<file path="src/rtl/stream_acq_if.sv">
// rtl/stream_acq_if.sv - Pin and handshake bundle between stream_acq_ctrl and its surroundings
interface stream_acq_if;
    logic       init;
    logic       MISO;
    logic       video_data_ready;
    logic       audio_data_ready;
    logic       MOSI;
    logic       chip_select;
    logic       SPI_clk_en;
    logic       audio_clk_en;
    logic       write_video;
    logic       write_audio;
    logic [7:0] audio_byte;
    logic       start_req;
    logic       read_bank1;
    logic       read_bank2;
    logic       write_bank1;
    logic       write_bank2;

    modport master (
        input  init, MISO, video_data_ready, audio_data_ready,
        output MOSI, chip_select, SPI_clk_en, audio_clk_en, write_video, write_audio,
               audio_byte, start_req, read_bank1, read_bank2, write_bank1, write_bank2
    );

    modport slave (
        output init, MISO, video_data_ready, audio_data_ready,
        input  MOSI, chip_select, SPI_clk_en, audio_clk_en, write_video, write_audio,
               audio_byte, start_req, read_bank1, read_bank2, write_bank1, write_bank2
    );
endinterface

</file>
<file path="src/rtl/stream_acq_ctrl.sv">
// rtl/stream_acq_ctrl.sv - SPI acquisition FSM, strobe generators and bank ping-pong; STREAM_AUDIO_EN adds the audio block
module stream_acq_ctrl #(
    parameter int         SPI_DIV     = 40,
    parameter int         AUDIO_DIV   = 907,
    parameter logic [7:0] CMD_BYTE    = 8'h52,
    parameter logic [7:0] HEADER_BYTE = 8'hFF,
    parameter int         VIDEO_BITS  = 76800,
    parameter int         AUDIO_BYTES = 32
) (
    input  logic         CLK_40,
    input  logic         reset,
    stream_acq_if.master bus
);
    localparam int CW = $clog2(VIDEO_BITS + 1);
    localparam int SW = $clog2(SPI_DIV + 1);
    localparam int AW = $clog2(AUDIO_DIV + 1);

    typedef enum logic [2:0] {S_IDLE, S_CMD, S_HUNT, S_VIDEO, S_AUDIO, S_WAIT} state_t;
    typedef enum logic [1:0] {M_IDLE, M_W1R2, M_W2R1} mode_t;

    state_t        state, state_nx;
    mode_t         mode, mode_nx;
    logic [SW-1:0] spi_cnt;
    logic [AW-1:0] aud_cnt;
    logic          spi_en, aud_tick;
    logic [6:0]    shift_reg;
    logic [7:0]    sample;
    logic [CW-1:0] bit_cnt, byte_cnt;
    logic          mosi_q;
    logic          header_hit, last_video, last_byte, byte_done, start_req, audio_ok;

    assign spi_en   = (spi_cnt == SW'(SPI_DIV - 1));
    assign aud_tick = (aud_cnt == AW'(AUDIO_DIV - 1));

    // Free-running SPI bit-rate divider
    always_ff @(posedge CLK_40) begin
        if (reset || spi_en) spi_cnt <= '0;
        else                 spi_cnt <= spi_cnt + SW'(1);
    end

    // Free-running audio sample-rate divider
    always_ff @(posedge CLK_40) begin
        if (reset || aud_tick) aud_cnt <= '0;
        else                   aud_cnt <= aud_cnt + AW'(1);
    end

    // The byte as it will look once the current MISO bit is shifted in
    assign sample     = {shift_reg, bus.MISO};
    // Only samples taken inside HUNT count toward a header (bit_cnt saturates at 7 there)
    assign header_hit = (bit_cnt >= CW'(7)) && (sample == HEADER_BYTE);
    assign last_video = (bit_cnt == CW'(VIDEO_BITS - 1));
    assign byte_done  = (bit_cnt == CW'(7));
    assign last_byte  = (byte_cnt == CW'(AUDIO_BYTES - 1));
    assign start_req  = (state == S_VIDEO) && spi_en && last_video;

`ifdef STREAM_AUDIO_EN
    assign audio_ok = bus.audio_data_ready;
`else
    logic audio_path_unused;
    assign audio_ok          = 1'b1;
    assign audio_path_unused = bus.audio_data_ready ^ aud_tick;
`endif

    // Data FSM state register
    always_ff @(posedge CLK_40) begin
        if (reset) state <= S_IDLE;
        else       state <= state_nx;
    end

    // Data FSM next-state; bit-level moves only happen on SPI strobes
    always_comb begin
        state_nx = state;
        case (state)
            S_IDLE:  if (bus.init) state_nx = S_CMD;
            S_CMD:   if (spi_en && byte_done) state_nx = S_HUNT;
            S_HUNT:  if (spi_en && header_hit) state_nx = S_VIDEO;
            S_VIDEO: if (spi_en && last_video) begin
`ifdef STREAM_AUDIO_EN
                state_nx = S_AUDIO;
`else
                state_nx = S_WAIT;
`endif
            end
            S_AUDIO: if (spi_en && byte_done && last_byte) state_nx = S_WAIT;
            S_WAIT:  if (bus.video_data_ready && audio_ok) state_nx = S_HUNT;
            default: state_nx = S_IDLE;
        endcase
    end

    // Shift register, bit/byte counters and MOSI; counters restart on every state change
    always_ff @(posedge CLK_40) begin
        if (reset) begin
            shift_reg <= '0;
            bit_cnt   <= '0;
            byte_cnt  <= '0;
            mosi_q    <= 1'b0;
        end else begin
            if (spi_en) begin
                shift_reg <= sample[6:0];
                if (state == S_CMD)       mosi_q <= CMD_BYTE[~bit_cnt[2:0]];
                else if (state != S_IDLE) mosi_q <= 1'b1;
            end
            if (state_nx != state) begin
                bit_cnt  <= '0;
                byte_cnt <= '0;
            end else if (spi_en) begin
                case (state)
                    S_CMD, S_VIDEO: bit_cnt <= bit_cnt + CW'(1);
                    S_HUNT:  if (!byte_done) bit_cnt <= bit_cnt + CW'(1);
                    S_AUDIO: begin
                        if (byte_done) begin
                            bit_cnt  <= '0;
                            byte_cnt <= byte_cnt + CW'(1);
                        end else begin
                            bit_cnt <= bit_cnt + CW'(1);
                        end
                    end
                    default: ;
                endcase
            end
        end
    end

`ifdef STREAM_AUDIO_EN
    logic [7:0] aud_byte_q;
    logic       wr_aud_q;

    // Capture each completed audio byte; write_audio and audio_byte appear together
    always_ff @(posedge CLK_40) begin
        if (reset) begin
            aud_byte_q <= '0;
            wr_aud_q   <= 1'b0;
        end else begin
            wr_aud_q <= 1'b0;
            if (state == S_AUDIO && spi_en && byte_done) begin
                aud_byte_q <= sample;
                wr_aud_q   <= 1'b1;
            end
        end
    end

    assign bus.audio_clk_en = aud_tick;
    assign bus.write_audio  = wr_aud_q;
    assign bus.audio_byte   = aud_byte_q;
`else
    assign bus.audio_clk_en = 1'b0;
    assign bus.write_audio  = 1'b0;
    assign bus.audio_byte   = 8'h00;
`endif

    // Mode FSM state register
    always_ff @(posedge CLK_40) begin
        if (reset) mode <= M_IDLE;
        else       mode <= mode_nx;
    end

    // Mode FSM: init arms W1R2, each end of frame swaps the bank roles
    always_comb begin
        mode_nx = mode;
        case (mode)
            M_IDLE:  if (bus.init) mode_nx = M_W1R2;
            M_W1R2:  if (start_req) mode_nx = M_W2R1;
            M_W2R1:  if (start_req) mode_nx = M_W1R2;
            default: mode_nx = M_IDLE;
        endcase
    end

    assign bus.MOSI        = mosi_q;
    assign bus.chip_select = (state == S_IDLE);
    assign bus.SPI_clk_en  = spi_en;
    assign bus.write_video = (state == S_VIDEO) && spi_en;
    assign bus.start_req   = start_req;
    assign bus.write_bank1 = (mode == M_W1R2);
    assign bus.read_bank2  = (mode == M_W1R2);
    assign bus.write_bank2 = (mode == M_W2R1);
    assign bus.read_bank1  = (mode == M_W2R1);
endmodule

</file>
<file path="src/flat_wrapper.sv">
// flat-port wrapper written by rule: the top's interface ports become plain ports
module stream_acq_ctrl_flat 
#(
    parameter int         SPI_DIV     = 40,
    parameter int         AUDIO_DIV   = 907,
    parameter logic [7:0] CMD_BYTE    = 8'h52,
    parameter logic [7:0] HEADER_BYTE = 8'hFF,
    parameter int         VIDEO_BITS  = 76800,
    parameter int         AUDIO_BYTES = 32
)
  (CLK_40, reset, bus_init, bus_MISO, bus_video_data_ready, bus_audio_data_ready, bus_MOSI, bus_chip_select, bus_SPI_clk_en, bus_audio_clk_en, bus_write_video, bus_write_audio, bus_audio_byte, bus_start_req, bus_read_bank1, bus_read_bank2, bus_write_bank1, bus_write_bank2);
  stream_acq_if bus_i ();
  input  logic CLK_40;
  input  logic reset;
  input wire logic [$bits(bus_i.init)-1:0] bus_init;
  input wire logic [$bits(bus_i.MISO)-1:0] bus_MISO;
  input wire logic [$bits(bus_i.video_data_ready)-1:0] bus_video_data_ready;
  input wire logic [$bits(bus_i.audio_data_ready)-1:0] bus_audio_data_ready;
  output wire logic [$bits(bus_i.MOSI)-1:0] bus_MOSI;
  output wire logic [$bits(bus_i.chip_select)-1:0] bus_chip_select;
  output wire logic [$bits(bus_i.SPI_clk_en)-1:0] bus_SPI_clk_en;
  output wire logic [$bits(bus_i.audio_clk_en)-1:0] bus_audio_clk_en;
  output wire logic [$bits(bus_i.write_video)-1:0] bus_write_video;
  output wire logic [$bits(bus_i.write_audio)-1:0] bus_write_audio;
  output wire logic [$bits(bus_i.audio_byte)-1:0] bus_audio_byte;
  output wire logic [$bits(bus_i.start_req)-1:0] bus_start_req;
  output wire logic [$bits(bus_i.read_bank1)-1:0] bus_read_bank1;
  output wire logic [$bits(bus_i.read_bank2)-1:0] bus_read_bank2;
  output wire logic [$bits(bus_i.write_bank1)-1:0] bus_write_bank1;
  output wire logic [$bits(bus_i.write_bank2)-1:0] bus_write_bank2;
  assign bus_i.init = bus_init;
  assign bus_i.MISO = bus_MISO;
  assign bus_i.video_data_ready = bus_video_data_ready;
  assign bus_i.audio_data_ready = bus_audio_data_ready;
  assign bus_MOSI = bus_i.MOSI;
  assign bus_chip_select = bus_i.chip_select;
  assign bus_SPI_clk_en = bus_i.SPI_clk_en;
  assign bus_audio_clk_en = bus_i.audio_clk_en;
  assign bus_write_video = bus_i.write_video;
  assign bus_write_audio = bus_i.write_audio;
  assign bus_audio_byte = bus_i.audio_byte;
  assign bus_start_req = bus_i.start_req;
  assign bus_read_bank1 = bus_i.read_bank1;
  assign bus_read_bank2 = bus_i.read_bank2;
  assign bus_write_bank1 = bus_i.write_bank1;
  assign bus_write_bank2 = bus_i.write_bank2;
  stream_acq_ctrl #(.SPI_DIV(SPI_DIV), .AUDIO_DIV(AUDIO_DIV), .CMD_BYTE(CMD_BYTE), .HEADER_BYTE(HEADER_BYTE), .VIDEO_BITS(VIDEO_BITS), .AUDIO_BYTES(AUDIO_BYTES)) u_core (.CLK_40(CLK_40), .reset(reset), .bus(bus_i));
endmodule
</file>
<file path="config.mk">
export PLATFORM = ihp-sg13g2
export DESIGN_NAME = stream_acq_ctrl_flat
export DESIGN_NICKNAME = d
export VERILOG_FILES = /design/src/rtl/stream_acq_if.sv /design/src/rtl/stream_acq_ctrl.sv /design/src/flat_wrapper.sv
export SDC_FILE = /design/constraint.sdc
export NUM_CORES = 1
export LEC_CHECK = 0
export ABC_AREA = 1
export BUFFER_PORTS_ARGS = -buffer_cell sg13g2_buf_2
export CAP_MARGIN = 20
export CORE_MARGIN = 25
export CORE_UTILIZATION = 60
export CTS_BUF_LIST = sg13g2_buf_16
export CTS_CLUSTER_DIAMETER = 150
export DETAILED_ROUTE_END_ITERATION = 6
export PLACE_DENSITY = 0.83
export SYNTH_ARGS = -nofsm -noshare
export SYNTH_HDL_FRONTEND = slang
export SYNTH_SLANG_ARGS = --single-unit
</file>
<file path="constraint.sdc">
create_clock -name CLK_40 -period 2.8 [get_ports CLK_40]
set_input_delay 0.28 -clock CLK_40 [delete_from_list [all_inputs] [get_ports CLK_40]]
set_output_delay 0.28 -clock CLK_40 [all_outputs]
set_load 0.01 [all_outputs]
</file>
<file path="ihp-sg13g2_excerpts/config.mk">
# From ihp-sg13g2/config.mk (excerpt)
# The design's config.mk overrides what is set with ?=.
export DONT_USE_CELLS += \
sg13g2_lgcp_1 \
sg13g2_sighold \
sg13g2_slgcp_1 \
sg13g2_dfrbp_2
export IO_PLACER_V ?= Metal2
export IO_PLACER_H ?= Metal3
export CORE_MARGIN ?= 17.5
export PLACE_DENSITY ?= 0.65
export MIN_ROUTING_LAYER    ?= Metal2
export MAX_ROUTING_LAYER    ?= Metal5
</file>
<file path="ihp-sg13g2_excerpts/tech.lef">
# From ihp-sg13g2/lef/sg13g2_tech.lef (excerpt)
LAYER Metal2
  TYPE ROUTING ;
  DIRECTION VERTICAL ;
  PITCH 0.48 ;
  WIDTH 0.20 ;
END Metal2
LAYER Metal3
  TYPE ROUTING ;
  DIRECTION HORIZONTAL ;
  PITCH 0.42 ;
  WIDTH 0.20 ;
END Metal3
LAYER Metal4
  TYPE ROUTING ;
  DIRECTION VERTICAL ;
  PITCH 0.48 ;
  WIDTH 0.20 ;
END Metal4
LAYER Metal5
  TYPE ROUTING ;
  DIRECTION HORIZONTAL ;
  PITCH 0.42 ;
  WIDTH 0.20 ;
END Metal5
# From ihp-sg13g2/lef/sg13g2_stdcell.lef (excerpt)
SITE CoreSite
  CLASS CORE ;
  SIZE 0.48 BY 3.78 ;
END CoreSite
</file>
<file path="ihp-sg13g2_excerpts/setRC.tcl">
# From ihp-sg13g2/setRC.tcl (excerpt)
# kohm/um and pF/um, for estimates until the routed wires are extracted.
set_layer_rc -layer Metal2 -resistance 2.53519E-03 -capacitance 1.69121E-04
set_layer_rc -layer Metal3 -resistance 1.54329E-03 -capacitance 1.82832E-04
set_layer_rc -layer Metal4 -resistance 6.31424E-04 -capacitance 1.66454E-04
set_layer_rc -layer Metal5 -resistance 6.84051E-04 -capacitance 8.57431E-05
set_wire_rc -signal -resistance 2.07259E-03 -capacitance 1.73072E-04
set_wire_rc -clock -resistance 2.48603E-03 -capacitance 1.44812E-04
</file>
<file path="ihp-sg13g2_excerpts/cells.lib">
/* An excerpt, not the whole library; the values are those that the flow read. It holds, for a
   selection of cell families, the type with the most total area after synthesis. Some cells of the
   worst setup path after layout are included. Delay tables are given for some arcs of that path.
   Other cells, attributes and tables are omitted. */
/* ihp-sg13g2/lib/sg13g2_stdcell_typ_1p20V_25C.lib */
library (sg13g2_stdcell_typ_1p20V_25C) {
  delay_model : table_lookup;
  capacitive_load_unit (1,pf);
  leakage_power_unit : "1pW";
  time_unit : "1ns";
  voltage_unit : "1V";
  nom_temperature : 25;
  nom_voltage : 1.2;
  operating_conditions (sg13g2_stdcell_typ_1p20V_25C) {
    process : 1;
    temperature : 25;
    voltage : 1.2;
  }
  lu_table_template (TIMING_DELAY_7x7ds1) {
    variable_1 : input_net_transition;
    variable_2 : total_output_net_capacitance;
  }
  cell (sg13g2_a21oi_1) {
    area : 9.072;
    cell_leakage_power : 114.477;
    pin (Y) {
      direction : "output";
      function : "!((A1*A2)+B1)";
    }
    pin (A1) {
      direction : "input";
      capacitance : 0.00301392;
    }
    pin (A2) {
      direction : "input";
      capacitance : 0.00304949;
    }
    pin (B1) {
      direction : "input";
      capacitance : 0.00287829;
    }
  }
  cell (sg13g2_dfrbpq_1) {
    area : 48.9888;
    cell_leakage_power : 510.516;
    pin (Q) {
      direction : "output";
      function : "IQ";
    }
    pin (CLK) {
      direction : "input";
      capacitance : 0.00276968;
    }
    pin (D) {
      direction : "input";
      capacitance : 0.00141962;
    }
    pin (RESET_B) {
      direction : "input";
      capacitance : 0.00508666;
    }
    ff (IQ,IQN) {
      clear : "RESET_B'";
      clocked_on : "CLK";
      next_state : "D";
    }
  }
  cell (sg13g2_inv_1) {
    area : 5.4432;
    cell_leakage_power : 63.0032;
    pin (Y) {
      direction : "output";
      function : "!(A)";
    }
    pin (A) {
      direction : "input";
      capacitance : 0.00286745;
    }
  }
  cell (sg13g2_nand2_1) {
    area : 7.2576;
    cell_leakage_power : 81.2456;
    pin (Y) {
      direction : "output";
      function : "!(A*B)";
    }
    pin (A) {
      direction : "input";
      capacitance : 0.00288593;
    }
    pin (B) {
      direction : "input";
      capacitance : 0.00297812;
    }
  }
  cell (sg13g2_nand2b_2) {
    area : 14.5152;
    pin (Y) {
      direction : "output";
      function : "!(!A_N*B)";
      timing () {
        related_pin : "A_N";
        timing_sense : positive_unate;
        timing_type : combinational;
        cell_rise (TIMING_DELAY_7x7ds1) {
          index_1 ("0.0186, 0.0966, 0.174, 0.3294, 0.6408, 1.263, 2.5074");
          index_2 ("0.001, 0.0468, 0.078, 0.1296, 0.216, 0.36, 0.6");
          values ( \
            "0.0679004, 0.13623, 0.179769, 0.251552, 0.371601, 0.570745, 0.902864", \
            "0.107314, 0.176272, 0.219833, 0.291523, 0.411156, 0.610886, 0.943022", \
            "0.133942, 0.204032, 0.247426, 0.319054, 0.438709, 0.63826, 0.970171", \
            "0.172589, 0.24539, 0.288625, 0.359612, 0.479198, 0.677945, 1.0105", \
            "0.227716, 0.306691, 0.349367, 0.420226, 0.53914, 0.737793, 1.06937", \
            "0.300297, 0.393859, 0.437776, 0.508459, 0.626295, 0.824276, 1.15468", \
            "0.395982, 0.512954, 0.56183, 0.633135, 0.750151, 0.946037, 1.2761" \
          );
        }
      }
    }
    pin (A_N) {
      direction : "input";
      capacitance : 0.00219968;
    }
    pin (B) {
      direction : "input";
      capacitance : 0.00561566;
    }
  }
  cell (sg13g2_nor2_1) {
    area : 7.2576;
    cell_leakage_power : 82.9235;
    pin (Y) {
      direction : "output";
      function : "!(A+B)";
    }
    pin (A) {
      direction : "input";
      capacitance : 0.00304068;
    }
    pin (B) {
      direction : "input";
      capacitance : 0.00291906;
    }
  }
  cell (sg13g2_o21ai_1) {
    area : 9.072;
    pin (Y) {
      direction : "output";
      function : "!((A1+A2)*B1)";
      timing () {
        related_pin : "A2";
        timing_sense : negative_unate;
        timing_type : combinational;
        cell_rise (TIMING_DELAY_7x7ds1) {
          index_1 ("0.0186, 0.0966, 0.174, 0.3294, 0.6408, 1.263, 2.5074");
          index_2 ("0.001, 0.0234, 0.039, 0.0648, 0.108, 0.18, 0.3");
          values ( \
            "0.0584838, 0.216364, 0.323736, 0.501108, 0.797254, 1.29094, 2.11355", \
            "0.0878974, 0.251992, 0.359716, 0.537206, 0.834034, 1.32767, 2.1505", \
            "0.108542, 0.286795, 0.394957, 0.572486, 0.869307, 1.3633, 2.186", \
            "0.138326, 0.351492, 0.466028, 0.646014, 0.942668, 1.43697, 2.25916", \
            "0.182284, 0.454787, 0.590403, 0.787454, 1.09313, 1.58775, 2.4096", \
            "0.246029, 0.602823, 0.773941, 1.01491, 1.36082, 1.8818, 2.7062", \
            "0.341258, 0.812032, 1.03885, 1.34698, 1.78162, 2.39048, 3.28783" \
          );
        }
      }
    }
    pin (A1) {
      direction : "input";
      capacitance : 0.00337155;
    }
    pin (A2) {
      direction : "input";
      capacitance : 0.0033406;
    }
    pin (B1) {
      direction : "input";
      capacitance : 0.00320963;
    }
  }
}
</file>
======== Use of the excerpt's cells after synthesis ========
instances and area
  cell type         count  total area (um2)
  dfrbpq_1          53     2596.4
  nor2_1            59     428.2
  nand2_1           48     348.4
  inv_1             52     283.0
  a21oi_1           26     235.9
  o21ai_1           13     117.9
  nand2b_2          1      14.5
  other types (21)  119    1241.0
  total             371    5265.4

======== Slew, load and delay along the final worst setup path ========
Extracted parasitics: loads include the wires, and delays are computed at the effective capacitance, not at the whole load.
start of the path
  path kind ............................... flip-flop to flip-flop
  clock arrival at the launching flip-flop .. 0.1606 ns
arcs
  cell type  arc     edges       input wire delay (ns)  slew at the input (ns)  output load (pF)  cell delay (ns)  output arrival (ns)
  dfrbpq_1   CLK->Q  rise->rise  0.0000                 0.0225                  0.0146            0.1976           0.3582
  nand2_2    A->Y    rise->fall  0.0002                 0.0675                  0.0135            0.0718           0.4302
  nor3_2     C->Y    fall->rise  0.0001                 0.0576                  0.0149            0.1216           0.5519
  nand2_1    A->Y    rise->fall  0.0002                 0.1276                  0.0376            0.2400           0.7921
  nor3_1     C->Y    fall->rise  0.0004                 0.2254                  0.0033            0.1277           0.9203
  nand2_1    A->Y    rise->fall  0.0000                 0.1124                  0.0089            0.0971           1.0174
  nand2_1    A->Y    fall->rise  0.0001                 0.0750                  0.0069            0.0590           1.0765
  nand3_1    A->Y    rise->fall  0.0001                 0.0471                  0.0079            0.0964           1.1729
  o21ai_1    A2->Y   fall->rise  0.0001                 0.0891                  0.0096            0.1475           1.3205
  nand2b_2   A_N->Y  rise->rise  0.0001                 0.1313                  0.0263            0.1574           1.4780
  buf_1      A->X    rise->rise  0.0005                 0.0703                  0.0221            0.1340           1.6125
  buf_1      A->X    rise->rise  0.0001                 0.0976                  0.0208            0.1417           1.7542
  buf_1      A->X    rise->rise  0.0002                 0.0927                  0.0274            0.1586           1.9130
  nor3_1     C->Y    rise->fall  0.0004                 0.1180                  0.0046            0.0635           1.9769
at the end point
  data arrival time ....................... 1.9770 ns
  data required time ...................... 2.8379 ns
  path slack .............................. 0.8609 ns

==> results.md <==
- Initial antenna violation count: 0
- Share of Yosys cell area claimed by the top area cell type: 49.3%
- Core Rows: 24
- Starting Density: 62.3%
- Period minus WS final: 1.94 ns
- Design internal power: 1.52 mW
- Core footprint: 0.00845 mm^2
- Hold Path Class: in2reg
- Slew @ Worst Pin: 0.268 ns
- P_leak: 173 nW
- Non-filler instance count after layout: 446
- Worst-Skew Late Latency: 0.16 ns
- Die ar.: 0.0206 mm^2
- Clock power frac: 38.6%
- Worst EP arrival: 1.98 ns
- CTS tree: done
- Total CTS buffers: 9
- Yosys top cell by area: dfrbpq_1
- Share of layout cells above drive strength 1: 8.74%
- Max-fanout violation count: 0
- ANT nets after route: 0
- Count leader, synth: nor2_1
- Max-slew violation count: 0
- Wirelength per Cell: 18.9 um
- Max stage delay on crit path: 0.24 ns
- PwrDens: 289 mW/mm^2
- Worst Skew: 0.00253 ns
- Maximum VDD drop: 2.34 mV
- NetSw: 0.258 mW
- Die X: 144 um
- Area Overhead vs Synth: 16.8%
- Synth area leaders: dfrbpq_1 49%, nor2_1 8.1%, nand2_1 6.6%
- Root cell of the clock tree: buf_16
- Gpl congestion: 0.470
- Largest net degree at the start of global routing: 9
- Commonest cells in the netlist: 59 x nor2_1, 53 x dfrbpq_1, 52 x inv_1
- Max-slew headroom: 89.3%
- Router iterations before antenna repair: 4
- Clock slew at reported path FFs: 0.02 ns
- Initial DRC count: 101
- N_taps: 0
- Drt drc: 0
- Min Hold Slack: 0.270 ns
- Grt ovf: 0
- Crit path from: u_core.spi_cnt[0]$_SDFF_PP0_
- Hpwl dp: 6.34 mm
- Boundary pin count: 25
- Register-to-Register Setup Slack: 0.86 ns
- Die Ht: 144 um
- RR Startpoint: u_core.spi_cnt[0]$_SDFF_PP0_
- Final setup viols: 0
- CP endpoint kind: flop
- Post-Syn Instances: 371
- H-tree levels: 3
- Buf/Inv on CP: 3
- Synth Cell Area: 0.00527 mm^2
- Max-Cap Viols: 0
- Combinational share of power: 3.0%
- Primary FF master, synth: dfrbpq_1
- Global-route wire length before repair: 14.2 mm
- Sequential share of power: 58.3%
- Max Fclk: 516 MHz
- Slowest-stage cell, CP: nand2_1
- DP Cell Count: 434
- Switch share: 14.5%
- Crit path max fanout: 7
- DRT Wirelength: 8.44 mm
- Clk sink count: 53
- Crit path launch type: flop
- Via Count: 2,410
- Number of global-route vias before repair: 2,487
- Port Buffers: 13
- Outcome: complete, no violations
- Yosys warnings: 1
- Via/cell ratio: 5.40
- Setup TNS: 0 ns
- Diodes inserted: 0
- CTS resizes: 0
- Top delay family on crit path: simple AND/OR/NAND/NOR gates
- Part of the Yosys area used for sequential elements: 49.3%
- Hold buffers post-CTS: 0
- Filler instances: 393
- Syn Area/Cell: 14.2 um^2
- Post-synth cell types: 28
- Flops & latches, synth: 53
- Period utilization: 69.3%
- Critical Path RT: 2.84 ns
- Cell Chain, Critical Path: nand2_2 -> nor3_2 -> nand2_1 -> nor3_1 -> nand2_1 -> nand2_1 -> nand3_1 -> o21ai_1 -> nand2b_2 -> buf_1 -> buf_1 -> buf_1 -> nor3_1
- WS Path Type: reg2reg
- Number of setup buffers added after CTS: 0
- RSZ-0062 raised after global routing: false
- Clock buffer depth: 2
- Hold Startpoint: reset
- Hold Vio Cnt, Final: 0
- Final net count: 451
- All-Layer GR Usage: 6.06%
## kinds of logic (layout without fill, tap and decap cells)
logic type	Yosys count	in the layout	synth area share (%)
AO/OA/AOI/OAI	39	39	6.72
XOR/XNOR	16	16	4.41
buffers and inverters	72	86	8.61
flip-flops	53	53	49.3
other	2	63	0.276
AND/OR/NAND/NOR	189	189	30.7
## layer usage
metal | share of wire [%] | global-route usage, % | routed length (um)
Metal3 | 42 | 9.07 | 3540
Metal2 | 55 | 15.8 | 4650
Metal5 | 0 | 0 | 0
Metal4 | 2.8 | 0.183 | 239
## final cells by class
cell class                 instances  area (um^2)  share of cell area (%)
multi-input combinational        244         2200                    35.8
sequential                        53         2600                    42.2
tie                               63          457                    7.44
clock inverter                     3         16.3                   0.266
timing repair buffer              20          169                    2.74
inverter                          54          301                    4.90
clock buffer                       9          408                    6.64
## stage by stage
stage / utilization (%) / area, um^2 / setup WS [ns] / power, mW
5_1_grt: 72.8 / 6150 / 0.652 / 1.82
6_report: 72.8 / 6150 / 0.861 / 1.77
3_5_place_dp: 67.8 / 5720 / 0.892 / 1.09
4_1_cts: 72.8 / 6150 / 0.869 / 1.78
3_3_place_gp: 67.8 / 5720 / 0.948 / 1.09
2_1_floorplan: - / 5710 / 1.48 / 1.08
## layout by cell type, fill, tap and decap left out, types with 2 or more instances in the layout
cell type,count
o21ai_1,13
nor4_1,4
nor3_1,23
nand2_1,48
nor2_2,3
xnor2_1,15
nand4_1,12
a21oi_1,26
dfrbpq_1,53
nand3_1,14
nor2b_1,7
nand2b_1,4
inv_1,55
nor3_2,4
tiehi,53
buf_2,13
nor2_1,59
nand2_2,2
tielo,10
buf_16,9
nor2b_2,5
and2_1,2
buf_1,7
## power groups by stage
stage	Clock, mW	Combinational [mW]	Sequential (mW)
2_1_floorplan	0	0.0435	1.04
3_3_place_gp	0	0.0499	1.04
3_5_place_dp	0	0.0510	1.04
4_1_cts	0.696	0.0515	1.04
5_1_grt	0.722	0.0614	1.04
6_report	0.686	0.0538	1.04
## final timing paths
kind / to / cells after the start
setup / recovery: u_core.byte_cnt[2]$_SDFFE_PP0P_ / 13
hold / removal: u_core.state[2]$_SDFF_PP0_ / 2
setup reg to reg: u_core.byte_cnt[2]$_SDFFE_PP0P_ / 13
hold reg to reg: u_core.spi_cnt[0]$_SDFF_PP0_ / 1
Note: power is estimated with default switching activity, not from simulation.
